--- config.mk ---
export PLATFORM = asap7
export DESIGN_NAME = board_mem_arbiter_flat
export DESIGN_NICKNAME = d
export VERILOG_FILES = /design/src/rtl/board_mem_arbiter_pkg.sv /design/src/rtl/board_mem_arbiter_if.sv /design/src/rtl/board_mem_arbiter_starve_counter.sv /design/src/rtl/board_mem_arbiter.sv /design/src/flat_wrapper.sv
export SDC_FILE = /design/constraint.sdc
export NUM_CORES = 1
export LEC_CHECK = 0
export BUFFER_PORTS_ARGS = -buffer_cell BUFx4_ASAP7_75t_R
export CAP_MARGIN = 15
export CORE_UTILIZATION = 41
export CORNER = BC
export CTS_BUF_LIST = BUFx16f_ASAP7_75t_R
export DETAILED_ROUTE_END_ITERATION = 8
export GPL_ROUTABILITY_DRIVEN = 0
export GPL_TIMING_DRIVEN = 0
export PLACE_DENSITY = 0.79
export SETUP_SLACK_MARGIN = 50.0
export SYNTH_ARGS = -nofsm -noshare
export SYNTH_HDL_FRONTEND = slang
export SYNTH_SLANG_ARGS = --single-unit
--- constraint.sdc ---
# times in ps, capacitances in fF
create_clock -name clock -period 180 [get_ports clock]
set_input_delay 18 -clock clock [delete_from_list [all_inputs] [get_ports clock]]
set_output_delay 18 -clock clock [all_outputs]
set_load 2 [all_outputs]
--- src/rtl/board_mem_arbiter_pkg.sv ---
// -----------------------------------------------------------------------------
// othello_pkg
// Shared definitions for the Othello board RAM arbiter slice.
//   - cell encodings stored in the 2-bit board RAM
//   - board geometry (100 cells on a 10x10 grid, border included)
//   - arbiter phase encoding (INIT while the board is being filled, RUN while
//     the game engine and display share the RAM)
// -----------------------------------------------------------------------------
package othello_pkg;

    localparam int BOARD_ADDR_W = 8;
    localparam int CELL_W       = 2;
    localparam int BOARD_CELLS  = 100;
    localparam int STARVE_LIMIT = 4;

    localparam logic [CELL_W-1:0] CELL_EMPTY  = 2'b00;
    localparam logic [CELL_W-1:0] CELL_BLACK  = 2'b01;
    localparam logic [CELL_W-1:0] CELL_WHITE  = 2'b10;
    localparam logic [CELL_W-1:0] CELL_BORDER = 2'b11;

    typedef enum logic {
        ST_INIT = 1'b0,
        ST_RUN  = 1'b1
    } arb_state_t;

endpackage

--- src/rtl/board_mem_arbiter_if.sv ---
// -----------------------------------------------------------------------------
// board_mem_arbiter_if
// Bus between the arbiter and the single-port board RAM.
//   mem_addr  RAM address            (arbiter -> RAM)
//   mem_data  RAM write data         (arbiter -> RAM)
//   mem_wren  RAM write enable       (arbiter -> RAM)
//   mem_q     RAM read data, valid one cycle after the address (RAM -> arbiter)
// modport master: the arbiter side; modport slave: the RAM side.
// -----------------------------------------------------------------------------
interface board_mem_arbiter_if #(
    parameter int ADDR_W = othello_pkg::BOARD_ADDR_W,
    parameter int DATA_W = othello_pkg::CELL_W
) ();

    logic [ADDR_W-1:0] mem_addr;
    logic [DATA_W-1:0] mem_data;
    logic              mem_wren;
    logic [DATA_W-1:0] mem_q;

    modport master (
        output mem_addr,
        output mem_data,
        output mem_wren,
        input  mem_q
    );

    modport slave (
        input  mem_addr,
        input  mem_data,
        input  mem_wren,
        output mem_q
    );

endinterface

--- src/rtl/board_mem_arbiter_starve_counter.sv ---
// -----------------------------------------------------------------------------
// starve_counter
// Saturating counter of consecutive display denials.
//   clock  in   system clock
//   reset  in   synchronous, active-low
//   inc    in   count one more denial (ignored once saturated)
//   clr    in   clear to zero; wins over inc
//   sat    out  counter has reached MAX
// -----------------------------------------------------------------------------
module starve_counter #(
    parameter int MAX = 4,
    parameter int W   = $clog2(MAX + 1)
) (
    input  logic clock,
    input  logic reset,
    input  logic inc,
    input  logic clr,
    output logic sat
);

    logic [W-1:0] cnt_reg;

    always_ff @(posedge clock) begin
        if (!reset) begin
            cnt_reg <= '0;
        end else if (clr) begin
            cnt_reg <= '0;
        end else if (inc && (cnt_reg != W'(MAX))) begin
            cnt_reg <= cnt_reg + 1'b1;
        end
    end

    assign sat = (cnt_reg == W'(MAX));

endmodule

--- src/rtl/board_mem_arbiter.sv ---
// -----------------------------------------------------------------------------
// board_mem_arbiter
// Shares the single-port 10x10 Othello board RAM between the board
// initializer, the game engine (read/write) and the VGA display reader.
//   clock, reset          system clock; synchronous active-low reset
//   restart               pulse in RUN: go back to INIT for a new game
//   init_done             initializer finished; INIT -> RUN
//   init_req/addr/data    initializer write port, init_gnt = served this cycle
//   eng_req/wren/addr/wdata, eng_gnt, eng_rvalid, eng_rdata   engine port
//   disp_req/addr, disp_gnt, disp_rvalid, disp_rdata          display port
//   mem                   RAM bus (board_mem_arbiter_if.master)
//   range_err             sticky flag: an out-of-range access was granted
// Grants are combinational in the request cycle; read data returns one cycle
// later as a single-cycle rvalid pulse. While reset is low every output is
// forced to zero, which also drops a read return that is in flight.
// -----------------------------------------------------------------------------
module board_mem_arbiter
    import othello_pkg::*;
#(
    parameter int ADDR_W     = BOARD_ADDR_W,
    parameter int DATA_W     = CELL_W,
    parameter int NUM_CELLS  = BOARD_CELLS,
    parameter int STARVE_MAX = STARVE_LIMIT
) (
    input  logic              clock,
    input  logic              reset,
    input  logic              restart,
    input  logic              init_done,

    input  logic              init_req,
    input  logic [ADDR_W-1:0] init_addr,
    input  logic [DATA_W-1:0] init_data,
    output logic              init_gnt,

    input  logic              eng_req,
    input  logic              eng_wren,
    input  logic [ADDR_W-1:0] eng_addr,
    input  logic [DATA_W-1:0] eng_wdata,
    output logic              eng_gnt,
    output logic              eng_rvalid,
    output logic [DATA_W-1:0] eng_rdata,

    input  logic              disp_req,
    input  logic [ADDR_W-1:0] disp_addr,
    output logic              disp_gnt,
    output logic              disp_rvalid,
    output logic [DATA_W-1:0] disp_rdata,

    board_mem_arbiter_if.master mem,

    output logic              range_err
);

    localparam int NUM_RD = 2;  // read ports: 0 = engine, 1 = display

    arb_state_t        state_reg;
    logic              run_st;

    logic              init_gnt_c;
    logic              eng_gnt_c;
    logic              disp_gnt_c;
    logic              any_gnt;

    logic [ADDR_W-1:0] sel_addr;
    logic [DATA_W-1:0] sel_data;
    logic              sel_wr;
    logic              sel_oor;

    logic              starve_inc;
    logic              starve_clr;
    logic              starve_sat;

    logic              rd_oor_reg;
    logic              range_err_reg;
    logic [DATA_W-1:0] ret_data;

    logic [NUM_RD-1:0]             rd_gnt;
    logic [NUM_RD-1:0]             rvalid_vec;
    logic [NUM_RD-1:0][DATA_W-1:0] rdata_vec;

    assign run_st = (state_reg == ST_RUN);

    // -------------------------------------------------------------------------
    // Phase FSM. restart is only meaningful in RUN; in INIT it is ignored.
    // -------------------------------------------------------------------------
    always_ff @(posedge clock) begin
        if (!reset) begin
            state_reg <= ST_INIT;
        end else begin
            case (state_reg)
                ST_INIT: if (init_done) state_reg <= ST_RUN;
                ST_RUN:  if (restart)   state_reg <= ST_INIT;
                default:                state_reg <= ST_INIT;
            endcase
        end
    end

    // -------------------------------------------------------------------------
    // Grant selection. Display normally loses to the engine, but once it has
    // been denied STARVE_MAX cycles in a row it takes the next cycle.
    // -------------------------------------------------------------------------
    always_comb begin
        init_gnt_c = 1'b0;
        eng_gnt_c  = 1'b0;
        disp_gnt_c = 1'b0;
        if (reset) begin
            if (!run_st) begin
                init_gnt_c = init_req;
            end else if (disp_req && (starve_sat || !eng_req)) begin
                disp_gnt_c = 1'b1;
            end else if (eng_req) begin
                eng_gnt_c = 1'b1;
            end
        end
    end

    assign any_gnt = init_gnt_c | eng_gnt_c | disp_gnt_c;

    // RAM bus mux; an idle bus drives zeros.
    always_comb begin
        sel_addr = '0;
        sel_data = '0;
        sel_wr   = 1'b0;
        if (init_gnt_c) begin
            sel_addr = init_addr;
            sel_data = init_data;
            sel_wr   = 1'b1;
        end else if (eng_gnt_c) begin
            sel_addr = eng_addr;
            sel_data = eng_wdata;
            sel_wr   = eng_wren;
        end else if (disp_gnt_c) begin
            sel_addr = disp_addr;
        end
    end

    // Out-of-range accesses are still granted (the requester must not hang)
    // but never reach the RAM as writes, and reads return a border cell.
    assign sel_oor = any_gnt && (sel_addr >= ADDR_W'(NUM_CELLS));

    assign mem.mem_addr = sel_addr;
    assign mem.mem_data = sel_data;
    assign mem.mem_wren = sel_wr & ~sel_oor;

    assign init_gnt = init_gnt_c;
    assign eng_gnt  = eng_gnt_c;
    assign disp_gnt = disp_gnt_c;

    // -------------------------------------------------------------------------
    // Display starvation tracking. A restart clears it so a new game starts
    // from plain engine priority.
    // -------------------------------------------------------------------------
    assign starve_inc = run_st & disp_req & ~disp_gnt_c;
    assign starve_clr = disp_gnt_c | ~disp_req | (run_st & restart);

    starve_counter #(
        .MAX (STARVE_MAX)
    ) u_starve (
        .clock (clock),
        .reset (reset),
        .inc   (starve_inc),
        .clr   (starve_clr),
        .sat   (starve_sat)
    );

    // -------------------------------------------------------------------------
    // Read return pipeline. Only one read is granted per cycle, so a single
    // out-of-range tag serves both ports.
    // -------------------------------------------------------------------------
    assign rd_gnt = {disp_gnt_c, eng_gnt_c & ~eng_wren};

    always_ff @(posedge clock) begin
        if (!reset) begin
            rd_oor_reg    <= 1'b0;
            range_err_reg <= 1'b0;
        end else begin
            rd_oor_reg <= sel_oor & (|rd_gnt);
            if (sel_oor) begin
                range_err_reg <= 1'b1;
            end
        end
    end

    assign ret_data = rd_oor_reg ? DATA_W'(CELL_BORDER) : mem.mem_q;

    genvar gi;
    generate
        for (gi = 0; gi < NUM_RD; gi++) begin : g_rd
            logic              tag_reg;
            logic [DATA_W-1:0] hold_reg;

            always_ff @(posedge clock) begin
                if (!reset) begin
                    tag_reg  <= 1'b0;
                    hold_reg <= '0;
                end else begin
                    tag_reg <= rd_gnt[gi];
                    if (tag_reg) begin
                        hold_reg <= ret_data;
                    end
                end
            end

            // Data is presented straight from the RAM in the return cycle and
            // held afterwards so rdata keeps its last value between reads.
            assign rvalid_vec[gi] = tag_reg & reset;
            assign rdata_vec[gi]  = !reset ? '0 : (tag_reg ? ret_data : hold_reg);
        end
    endgenerate

    assign eng_rvalid  = rvalid_vec[0];
    assign eng_rdata   = rdata_vec[0];
    assign disp_rvalid = rvalid_vec[1];
    assign disp_rdata  = rdata_vec[1];

    assign range_err = range_err_reg & reset;

endmodule

--- src/flat_wrapper.sv ---
// flat-port wrapper written by rule: the top's interface ports become plain ports
module board_mem_arbiter_flat import othello_pkg::*;
#(
    parameter int ADDR_W     = BOARD_ADDR_W,
    parameter int DATA_W     = CELL_W,
    parameter int NUM_CELLS  = BOARD_CELLS,
    parameter int STARVE_MAX = STARVE_LIMIT
)
  (clock, reset, restart, init_done, init_req, init_addr, init_data, init_gnt, eng_req, eng_wren, eng_addr, eng_wdata, eng_gnt, eng_rvalid, eng_rdata, disp_req, disp_addr, disp_gnt, disp_rvalid, disp_rdata, range_err, mem_mem_addr, mem_mem_data, mem_mem_wren, mem_mem_q);
  board_mem_arbiter_if #(.ADDR_W(ADDR_W), .DATA_W(DATA_W)) mem_i ();
  input  logic clock;
  input  logic reset;
  input  logic restart;
  input  logic init_done;
  input  logic init_req;
  input  logic [ADDR_W-1:0] init_addr;
  input  logic [DATA_W-1:0] init_data;
  output logic init_gnt;
  input  logic eng_req;
  input  logic eng_wren;
  input  logic [ADDR_W-1:0] eng_addr;
  input  logic [DATA_W-1:0] eng_wdata;
  output logic eng_gnt;
  output logic eng_rvalid;
  output logic [DATA_W-1:0] eng_rdata;
  input  logic disp_req;
  input  logic [ADDR_W-1:0] disp_addr;
  output logic disp_gnt;
  output logic disp_rvalid;
  output logic [DATA_W-1:0] disp_rdata;
  output logic range_err;
  output wire logic [$bits(mem_i.mem_addr)-1:0] mem_mem_addr;
  output wire logic [$bits(mem_i.mem_data)-1:0] mem_mem_data;
  output wire logic [$bits(mem_i.mem_wren)-1:0] mem_mem_wren;
  input wire logic [$bits(mem_i.mem_q)-1:0] mem_mem_q;
  assign mem_mem_addr = mem_i.mem_addr;
  assign mem_mem_data = mem_i.mem_data;
  assign mem_mem_wren = mem_i.mem_wren;
  assign mem_i.mem_q = mem_mem_q;
  board_mem_arbiter #(.ADDR_W(ADDR_W), .DATA_W(DATA_W), .NUM_CELLS(NUM_CELLS), .STARVE_MAX(STARVE_MAX)) u_core (.clock(clock), .reset(reset), .restart(restart), .init_done(init_done), .init_req(init_req), .init_addr(init_addr), .init_data(init_data), .init_gnt(init_gnt), .eng_req(eng_req), .eng_wren(eng_wren), .eng_addr(eng_addr), .eng_wdata(eng_wdata), .eng_gnt(eng_gnt), .eng_rvalid(eng_rvalid), .eng_rdata(eng_rdata), .disp_req(disp_req), .disp_addr(disp_addr), .disp_gnt(disp_gnt), .disp_rvalid(disp_rvalid), .disp_rdata(disp_rdata), .mem(mem_i), .range_err(range_err));
endmodule
==> results.md, run 1 <==
- Setup crit start kind: flip-flop
- Remaining routing DRC violations: 0
- Grt M3 use: 0.1731
- Failing checks: negative setup slack
- Post-Syn Area: 13.21 um^2
- Pin count of the biggest net entering global routing: 11
- Vias per cell: 6.027
- # placed instances: 206
- Hpwl dp: 301.5 um
- Minimum clock period: 238.9 ps
- First-pass GRT wire length: 628 um
- PortBufs: 57
- Crit path required time: 162 ps
- FP Rows: 20
- CTS tree: built
- Grt M4 use: 0.04523
- Die X-Extent: 7.676 um
- Share of cells above drive strength 1: 0.6793
- # nets final: 224
- Die Y: 7.676 um
- Fin util: 0.7861
- FF+latch count, synth: 12
- Reg2reg path depth: 8
- CP Data Arrival Time: 221 ps
- Routed Antenna Nets: 0
- Largest delay share family, worst path: compound AO/OA/AOI/OAI gates
- Max-cap violations: 0
- Unrepaired setup endpoints after global routing: true
- Final Max Slew Viols: 0
- Setup ws final: -58.86 ps
- Hold Crit Class: input pin to flip-flop
- CTS max path bufs: 2
- Total wire length: 388 um
- Top Usage Layer GRT: M3
- Setup crit end: mem_mem_wren
- Hold Buf Count CTS: 0
- Slowest cell on the critical path: DFFHQNx1
- Setup crit start: u_core.u_starve.cnt_reg[0]$_SDFFE_PP0P_
- Synthesis Warnings: 1
- IO Count: 59
- CP Max Fanout: 7
- Pwr Density: 18610 nW/um^2
- Crit Path Class: flip-flop to output pin
- WL/cell: 1.732 um
- Sequential area share after synthesis: 0.2649
- Cells along the critical path: AND2x2 > AO32x1 > BUFx6f > OR3x1 > OA31x2 > OA211x2 > NOR3x1 > BUFx4f
- R2r startpoint: u_core.u_starve.cnt_reg[0]$_SDFFE_PP0P_
- R2R setup slack: -28 ps
- Area contributors post-synth: DFFHQNx1 26%, AND2x2 7.3%, OA211x2 6.2%, AND4x1 5.4%, NAND2x1 5.3%
- Clk Latency, worst-skew pair: 27 ps
- DRT Pass-1 Iters: 3
- Period utilization: 1.327
- Final Hold Fails: 0
- Grt M2 use: 0.1432
- Count of different cell masters after synthesis: 29
- RR Endpoint: u_core.range_err_reg$_SDFFE_PN0P_
- Layout Cells excl Fill: 224
- Fin Hold WS: 16.33 ps
- Hold path startpoint: eng_wren
- Highest ir drop seen on vdd: 14.94 mV
- Synth area leader: DFFHQNx1
- WL M2: 121 um
- Initial Utilization: 0.4356
- WP depth: 8
- Worst setup EP type: output pin
- CP peak stage delay: 42 ps
- M4 WL: 45 um
- Clock skew: 0.9089 ps
- Slew of the pin with the lowest slew margin: 28.38 ps
- Layout area overhead: 80.47%
- Num CTS Buffers: 3
- FMAX: 4187 MHz
- Core ar.: 30.33 um^2
- Gate Count Post-Synth: 109
- GR Overflow Total: 0
- Die ar.: 58.92 um^2
- CTS sink count: 12
- Total number of vias: 1350
- # setup viols final: 18
- Drt first-iter violations: 13
- Ant diodes: 0
- H-tree depth: 1
- Root Driver: BUFx16f
- P_leak: 0.01812 uW
- Syn Nets: 147
- Worst Path Buf+Inv: 2
- Largest register FFs: 4
- Slew headroom: 0.9113
- Gr usage total: 0.08323
- Routed wl M3: 188 um
- Yosys top cell area share: 0.2649
- Reg clk slew, reported paths: 6 ps
- Status: finished, violations left
- Mean Syn Cell Area: 0.1212 um^2
- Number of global-route vias before repair: 1403
- Worst slack at placement: -36.44 ps
==> layer usage <==
metal	vias up	share of wire
M4	32	0.12
M2	681	0.31
M5	0	0.082
M6	0	0
M1	551	-
M7	-	0
M3	86	0.48
==> final cells by class <==
type | instances | area, um^2
clock buffer | 3 | 0.9623
inverter | 12 | 0.5832
tap | 40 | 1.166
multi-input combinational | 76 | 8.427
fill | 147 | 6.488
buffer | 9 | 1.196
sequential | 12 | 3.528
timing repair buffer | 72 | 7.975
==> worst reg2reg max path, delay by kind of cell (launching register included) <==
kind                   cells  stage delay, ps
AO/OA/AOI/OAI              3              70
AND/OR/NAND/NOR            3              60
flip-flops                 1              42
buffers and inverters      2              31
==> metrics by stage <==
step	area, um^2	power [uW]	setup TNS (ps)
detailed placement	20.47	229.1	-174.6
floorplan	13.49	176.4	-69.74
finish	23.84	443.6	-580.1
global route	23.84	452.5	-670.3
CTS	23.07	438.5	-546.7
global placement	20.47	228.0	-174.7
==> Yosys cell counts <==
| library cell | count |
|---|---|
| OR3x1 | 5 |
| BUFx6f | 2 |
| AO222x2 | 2 |
| OR4x1 | 2 |
| OR3x2 | 1 |
| AO31x2 | 2 |
| DFFHQNx1 | 12 |
| AND3x1 | 6 |
| BUFx2 | 5 |
| NOR3x1 | 1 |
| NAND2x1 | 8 |
| OA22x2 | 1 |
| OA31x2 | 1 |
| AO21x1 | 4 |
| AO22x1 | 2 |
| OA211x2 | 7 |
| AO221x1 | 2 |
| BUFx3 | 2 |
| XNOR2x2 | 1 |
| OR5x1 | 1 |
| OAI21x1 | 1 |
| INVx1 | 10 |
| INVx2 | 2 |
| AOI21x1 | 1 |
| AND2x2 | 11 |
| AND4x1 | 7 |
| AND2x4 | 1 |
| AO32x1 | 3 |
| OA21x2 | 6 |
==> placed cells by master (no fill, tap or decap), types with 2 or more instances in the layout <==
cell type  synthesis  layout
BUFx16f            0       3
AO22x2             0       2
AO21x1             4       3
AO31x2             2       2
INVx2              2       2
INVx1             10       9
OR3x1              5       5
AND2x4             1       2
NAND2x1            8       8
AO32x1             3       3
DFFHQNx1          12      10
OA21x2             6       6
AO222x2            2       2
OR4x1              2       2
OA211x2            7       7
BUFx4f             0       4
AO221x1            2       2
BUFx3              2      14
BUFx6f             2      24
AND3x1             6       6
BUFx4              0      39
DFFHQNx2           0       2
AND2x2            11      10
AND4x1             7       7
==> power breakdown <==
| group | switching [uW] | internal [uW] |
|---|---|---|
| Combinational | 49.7 | 88.4 |
| Sequential | 2.18 | 107 |
| Clock | 44.5 | 152 |
==> logic make-up after synthesis <==
family          Yosys count  share of synthesized area
xor+xnor                  1                    0.01214
flops                    12                     0.2649
simple gates             43                     0.3079
compound gates           32                     0.3102
buf+inv                  21                     0.1049
==> worst min-delay path by stage <==
| stage | to | slack (ps) | depth (start not counted) |
|---|---|---|---|
| after floorplan | u_core.g_rd[0].tag_reg$_SDFF_PN0_ | 24 | 2 |
| after global placement | u_core.g_rd[0].tag_reg$_SDFF_PN0_ | 42 | 3 |
| after detailed placement | u_core.g_rd[0].tag_reg$_SDFF_PN0_ | 42 | 3 |
| after CTS | u_core.g_rd[0].tag_reg$_SDFF_PN0_ | 13 | 3 |
| after global routing | u_core.g_rd[0].tag_reg$_SDFF_PN0_ | 16 | 3 |
| final | u_core.g_rd[0].tag_reg$_SDFF_PN0_ | 16 | 3 |
==> repair_timing <==
action / in CTS / in global routing
pin swaps: 16 / 17
gates resized for setup: 38 / 8
setup buffers: 9 / 6
endpoints found under the setup margin: 27 / 27
hold endpoints to repair: 0 / 0
No activity file was read; power rests on OpenSTA's default activity.
==> run 2, diff against run 1 <==
--- a/config.mk
+++ b/config.mk
@@ -5,6 +5,7 @@
 export SDC_FILE = /design/constraint.sdc
 export NUM_CORES = 1
 export LEC_CHECK = 0
+export ABC_AREA = 0
 export BUFFER_PORTS_ARGS = -buffer_cell BUFx4_ASAP7_75t_R
 export CAP_MARGIN = 15
 export CORE_UTILIZATION = 41
@@ -14,7 +15,8 @@
 export GPL_ROUTABILITY_DRIVEN = 0
 export GPL_TIMING_DRIVEN = 0
 export PLACE_DENSITY = 0.79
-export SETUP_SLACK_MARGIN = 50.0
+export REMOVE_ABC_BUFFERS = 1
+export SETUP_SLACK_MARGIN = 5.0
 export SYNTH_ARGS = -nofsm -noshare
 export SYNTH_HDL_FRONTEND = slang
 export SYNTH_SLANG_ARGS = --single-unit
==> results.md, run 2 (same netlist as run 1, synthesis figures left out) <==
- Die ar.: 58.92 um^2
- Worst Path Buf+Inv: 1
- CTS sink count: 12
- Unrepaired setup endpoints after global routing: true
- Setup ws final: -50.70 ps
- Routed Antenna Nets: 0
- CTS max path bufs: 2
- Reg2reg path depth: 8
- Total number of vias: 1340
- Highest ir drop seen on vdd: 14.03 mV
- Flop pwr share: 0.248
- Number of global-route vias before repair: 1413
- Hold Buf Count CTS: 0
- Reg clk slew, reported paths: 7 ps
- Ant diodes: 0
- P_leak: 0.01692 uW
- Core ar.: 30.33 um^2
- Hold Crit Class: input pin to flip-flop
- Slew headroom: 0.8878
- Worst slack at placement: -52.37 ps
- Root Driver: BUFx16f
- Share of cells above drive strength 1: 0.6776
- Clk Latency, worst-skew pair: 28 ps
- Total wire length: 385 um
- Clock share of power: 0.460
- R2R setup slack: -31 ps
- Failing checks: negative setup slack
- Setup crit end: mem_mem_wren
- CTS tree: built
- Commonest non-fill, non-tap cell in the layout: BUFx4
- Final Max Slew Viols: 0
- Initial Utilization: 0.4356
- Fin Hold WS: 14.91 ps
- GR Overflow Total: 0
- Setup crit start kind: flip-flop
- P_int: 342.9 uW
- Crit Path Class: flip-flop to output pin
- Minimum clock period: 230.7 ps
- Pwr Density: 19280 nW/um^2
- CP Data Arrival Time: 213 ps
- PortBufs: 58
- Gr usage total: 0.08364
- Die X-Extent: 7.676 um
- Slowest cell on the critical path: DFFHQNx1
- CP peak stage delay: 39 ps
- Status: finished, violations left
- # setup viols final: 18
- Hold path startpoint: eng_wren
- Max-cap violations: 0
- Switching Share: 0.2285
- IO Count: 59
- WL/cell: 1.726 um
- Drt first-iter violations: 34
- Vias per cell: 6.009
- Setup crit start: u_core.u_starve.cnt_reg[0]$_SDFFE_PP0P_
- NetSw: 101.5 uW
- Period utilization: 1.282
- Num CTS Buffers: 3
- Layout area overhead: 74.51%
- DRT Pass-1 Iters: 4
- Cells along the critical path: AND2x2 > AO32x2 > OR3x1 > OA31x2 > OA211x2 > NOR3x1 > BUFx4f
- # nets final: 222
- FP Rows: 20
- R2r startpoint: u_core.u_starve.cnt_reg[0]$_SDFFE_PP0P_
- First-pass GRT wire length: 619 um
- CP Max Fanout: 6
- Hpwl dp: 286.4 um
- Remaining routing DRC violations: 0
- # placed instances: 198
- FMAX: 4335 MHz
- Die Y: 7.676 um
- WHS Path Cells: 3
- Worst setup EP type: output pin
- Crit path required time: 162 ps
- Comb pwr share: 0.292
- Slew of the pin with the lowest slew margin: 35.91 ps
- Largest register FFs: 4
- Most frequent cells in the layout: 51 x BUFx4, 16 x BUFx3, 11 x DFFHQNx1
- Pin count of the biggest net entering global routing: 24
- WP depth: 7
- H-tree depth: 1
- Final Hold Fails: 0
- Clock skew: 1.327 ps
- Layout Cells excl Fill: 223
- RR Endpoint: u_core.u_starve.cnt_reg[2]$_SDFFE_PP0P_
- Largest delay share family, worst path: compound AO/OA/AOI/OAI gates
## run 2: cell count changes in the layout (fill, tap and decap cells not counted), moves of 2 or more
cell and change:
BUFx6f -15, BUFx4 +12, AND3x1 -2, AO22x1 +2
AO22x2 -2, BUFx3 +2, BUFx4f -2, INVx2 +2
## run 2: worst min path at each step
stage	to
finish	u_core.g_rd[0].tag_reg$_SDFF_PN0_
global route	u_core.g_rd[0].tag_reg$_SDFF_PN0_
CTS	u_core.g_rd[0].tag_reg$_SDFF_PN0_
detailed placement	u_core.g_rd[0].tag_reg$_SDFF_PN0_
global placement	u_core.g_rd[0].tag_reg$_SDFF_PN0_
floorplan	u_core.g_rd[0].tag_reg$_SDFF_PN0_
## run 2: repair_timing
action	CTS	global route
pin swaps	15	4
setup endpoints to repair	19	18
gates resized for setup	19	5
gates cloned	1	0
endpoints found under the hold margin	0	0
setup buffers	16	4
## run 2: cell type report
class | instances | area, um^2
timing repair buffer | 78 | 8.150
fill | 157 | 7.275
inverter | 12 | 0.5978
sequential | 12 | 3.514
clock inverter | 1 | 0.05832
tap | 40 | 1.166
timing repair inverter | 1 | 0.05832
clock buffer | 3 | 0.9623
multi-input combinational | 76 | 8.544
## run 2: worst reg2reg max path, stage by stage (launching register included)
cell and delay, ps:
DFFHQNx1 39, AND2x2 19, AO32x2 31, BUFx6f 17, BUFx6f 12, AND2x4 17, OR5x1 31, XNOR2x2 23
AND2x2 14
## run 2: routing by layer
metal / global-route usage / part of all wire / vias up / wire (um)
M6: 0 / 0 / 0 / 0
M4: 0.05724 / 0.13 / 34 / 50
M5: 0.03752 / 0.081 / 0 / 31
M3: 0.1763 / 0.48 / 94 / 186
M1: - / - / 548 / -
M2: 0.1385 / 0.30 / 664 / 117
M7: 0 / 0 / - / 0
## run 2: through the flow
| step | setup TNS, ps | instance area [um^2] | power [uW] | utilization |
|---|---|---|---|---|
| floorplan | -153.3 | 12.38 | 163.2 | - |
| global placement | -379.7 | 19.46 | 217.9 | 0.6418 |
| detailed placement | -395.2 | 19.46 | 218.8 | 0.6418 |
| CTS | -372.1 | 22.50 | 441.3 | 0.7418 |
| global route | -515.5 | 23.05 | 454.3 | 0.7601 |
| finish | -455.2 | 23.05 | 444.5 | 0.7601 |
## run 2: power groups by stage
| stage | sequential, uW | clock, uW | combinational, uW |
|---|---|---|---|
| 3_5_place_dp | 113 | 0 | 106 |
| 5_1_grt | 110 | 210 | 134 |
| 6_report | 110 | 205 | 130 |
| 2_1_floorplan | 112 | 0 | 51.1 |
| 3_3_place_gp | 113 | 0 | 105 |
| 4_1_cts | 110 | 206 | 125 |
==> run 3, diff against run 2 <==
--- a/config.mk
+++ b/config.mk
@@ -5,16 +5,16 @@
 export SDC_FILE = /design/constraint.sdc
 export NUM_CORES = 1
 export LEC_CHECK = 0
-export ABC_AREA = 0
+export ABC_AREA = 1
 export BUFFER_PORTS_ARGS = -buffer_cell BUFx4_ASAP7_75t_R
 export CAP_MARGIN = 15
-export CORE_UTILIZATION = 41
+export CORE_UTILIZATION = 40
 export CORNER = BC
 export CTS_BUF_LIST = BUFx16f_ASAP7_75t_R
 export DETAILED_ROUTE_END_ITERATION = 8
 export GPL_ROUTABILITY_DRIVEN = 0
 export GPL_TIMING_DRIVEN = 0
-export PLACE_DENSITY = 0.79
+export PLACE_DENSITY = 0.78
 export REMOVE_ABC_BUFFERS = 1
 export SETUP_SLACK_MARGIN = 5.0
 export SYNTH_ARGS = -nofsm -noshare
==> results.md, run 3 <==
- Status: finished, violations left
- Failing checks: negative setup slack
- Commonest non-fill, non-tap cell in the layout: BUFx4
- # nets final: 225
- First-pass GRT wire length: 558 um
- Largest delay share family, worst path: simple AND/OR/NAND/NOR gates
- Num CTS Buffers: 3
- Drt first-iter violations: 19
- Total number of vias: 1150
- Synth Flop Type: DFFHQNx1
- CTS sink count: 12
- Most common cell in the synthesized netlist: INVx1
- Ant diodes: 0
- Slowest cell on the critical path: DFFHQNx1
- Most frequent cells in the layout: 46 x BUFx4, 19 x NOR2x1, 17 x INVx1
- Slew headroom: 0.8658
- Worst setup EP type: output pin
- Fin Hold WS: 6.786 ps
- Die Y: 7.640 um
- Synth cell count leaders: 20 x INVx1, 19 x NOR2x1, 12 x DFFHQNx1
- Layout area overhead: 78.36%
- Ys async rst share: 0
- Post-Syn Area: 12.73 um^2
- WHS Path Cells: 2
- Hold Buf Count CTS: 0
- Sequential cell area: 3.514 um^2
- Synthesis Warnings: 1
- Reg2reg path depth: 9
- WL/cell: 1.462 um
- Vias per cell: 5.111
- Number of fill cells: 142
- R2r startpoint: u_core.u_starve.cnt_reg[0]$_SDFFE_PP0P_
- Share of cells above drive strength 1: 0.5459
- Worst Path Buf+Inv: 1
- GR Overflow Total: 0
- CP peak stage delay: 42 ps
- Adder-Cell Fraction of Synth Area: 0
- Fin util: 0.7558
- Layout Cells excl Fill: 225
- FP Rows: 20
- Gate Count Post-Synth: 109
- Slew of the pin with the lowest slew margin: 42.95 ps
- NetSw: 93.52 uW
- Highest ir drop seen on vdd: 15.13 mV
- Clock share of power: 0.468
- IO Count: 59
- Multi-input combinational cell area: 7.844 um^2
- Remaining routing DRC violations: 0
- Yosys top cell area share: 0.2749
- Max-cap violations: 0
- Clk Latency, worst-skew pair: 27 ps
- RR Endpoint: u_core.range_err_reg$_SDFFE_PN0P_
- P_leak: 0.01629 uW
- Cells along the critical path: NAND2x2 > OAI21x1 > AO21x2 > NOR2x1 > NOR2x1 > NAND2x1 > OAI21x1 > NAND2x2 > NOR2x2 > BUFx6f
- Hold Crit Class: input pin to flip-flop
- Initial Utilization: 0.4238
- CP Data Arrival Time: 216 ps
- Sequential area share after synthesis: 0.2749
- # setup viols final: 15
- Largest family of logic cells by synthesized area: simple AND/OR/NAND/NOR gates
- Core ar.: 30.03 um^2
- Minimum clock period: 234.4 ps
- Post-synthesis xor/xnor area fraction: 0.02520
- Area contributors post-synth: DFFHQNx1 27%, NOR2x1 13%, AOI21x1 7.3%, INVx1 6.9%, AO21x1 5.5%
- R2R setup slack: -19 ps
- WL M2: 108 um
- Simple-gate share of the synthesized area: 0.3345
- Setup ws final: -54.43 ps
- Total wire length: 329 um
- Final Hold Fails: 0
- Die X-Extent: 7.640 um
- CTS max path bufs: 2
- Setup crit start kind: flip-flop
- Crit path required time: 162 ps
- H-tree depth: 1
- Routed wl M3: 151 um
- DRT Pass-1 Iters: 2
- Reg clk slew, reported paths: 6 ps
- # placed instances: 205
- FMAX: 4266 MHz
- Die ar.: 58.37 um^2
- Crit Path Class: flip-flop to output pin
- Mean Syn Cell Area: 0.1168 um^2
- CP Max Fanout: 6
- Pin count of the biggest net entering global routing: 13
- Gr usage total: 0.07525
- Largest register FFs: 4
- Pwr Density: 18450 nW/um^2
- Synth area leader: DFFHQNx1
- PortBufs: 58
- FF+latch count, synth: 12
- Hpwl dp: 261.5 um
- WHS Endpoint: u_core.g_rd[0].tag_reg$_SDFF_PN0_
- CTS tree: built
- Post-synthesis compound-gate area fraction: 0.2543
- Final Max Slew Viols: 0
- P_int: 325.4 uW
- Unrepaired setup endpoints after global routing: true
- Switching Share: 0.2233
- Count of different cell masters after synthesis: 25
- Root Driver: BUFx16f
- Clock skew: 0.8731 ps
- Hold path startpoint: eng_wren
- M4 WL: 53 um
- Period utilization: 1.302
- Comb pwr share: 0.269
- Routed Antenna Nets: 0
- Number of global-route vias before repair: 1247
- Flop pwr share: 0.263
-- run 3: cell count changes after synthesis, moves of 7 or more --
cell	previous run	this run
NOR2x1	0	19
AND4x1	7	0
INVx1	10	20
AND2x2	11	3
OA211x2	7	0
AOI21x1	1	8
-- run 3: area by class of cell --
class                      instances  share of cell area
clock buffer                       3             0.04239
inverter                          23             0.05395
multi-input combinational         72              0.3455
sequential                        12              0.1548
tap                               40             0.05138
timing repair buffer              75              0.3520
-- run 3: power groups by stage --
stage	Clock, uW	Sequential, uW	Combinational [uW]
5_1_grt	201	110	117
6_report	196	110	113
3_3_place_gp	0	112	94.6
2_1_floorplan	0	112	45.8
4_1_cts	197	110	110
3_5_place_dp	0	112	95.4
-- run 3: worst max-delay path by stage --
stage / depth (start not counted) / to / slack (ps) / startpoint
final: 10 / mem_mem_wren / -54 / u_core.u_starve.cnt_reg[1]$_SDFFE_PP0P_
after global routing: 10 / mem_mem_wren / -60 / u_core.u_starve.cnt_reg[1]$_SDFFE_PP0P_
after global placement: 10 / mem_mem_wren / -63 / u_core.u_starve.cnt_reg[0]$_SDFFE_PP0P_
after detailed placement: 10 / mem_mem_wren / -64 / u_core.u_starve.cnt_reg[0]$_SDFFE_PP0P_
after CTS: 10 / mem_mem_wren / -53 / u_core.u_starve.cnt_reg[1]$_SDFFE_PP0P_
after floorplan: 9 / mem_mem_wren / -35 / u_core.u_starve.cnt_reg[0]$_SDFFE_PP0P_
-- run 3: timing repair --
item                                    4_1_cts  5_1_grt
pin swaps                                    18        4
endpoints found under the setup margin       16       15
endpoints found under the hold margin         0        0
gates resized for setup                      26        3
setup buffers                                15        3
-- run 3: logic make-up after synthesis --
group / Yosys count
DFF: 12
and+or+nand+nor: 41
AOI/OAI and AO/OA: 29
xor gates and xnor gates: 2
buffers and inverters: 25
-- run 3: worst reg2reg max path: stages, from the launching register on --
cell,delay (ps)
DFFHQNx1,44
NAND2x2,10
OAI21x1,14
BUFx6f,16
NAND3x2,13
INVx2,16
AOI221x1,27
BUFx3,24
BUFx6f,13
NAND3x1,10
-- run 3: through the flow --
stage          instance area, um^2  worst slack [ps]  total power [uW]  TNS (ps)
5_1_grt                      22.70            -59.90             428.2    -429.0
3_3_place_gp                 19.58            -63.23             206.8    -319.6
6_report                     22.70            -54.43             418.9    -360.6
4_1_cts                      22.48            -52.93             417.8    -339.3
3_5_place_dp                 19.58            -64.15             207.7    -322.1
2_1_floorplan                12.50            -34.53             157.7    -99.47
-- run 3: metal layers --
metal	global-route usage	share of wire	up-vias
M7	0	0	-
M6	0	0	0
M5	0.03752	0.049	0
M4	0.05654	0.16	14
M3	0.1429	0.46	82
M2	0.1359	0.33	557
M1	-	-	497
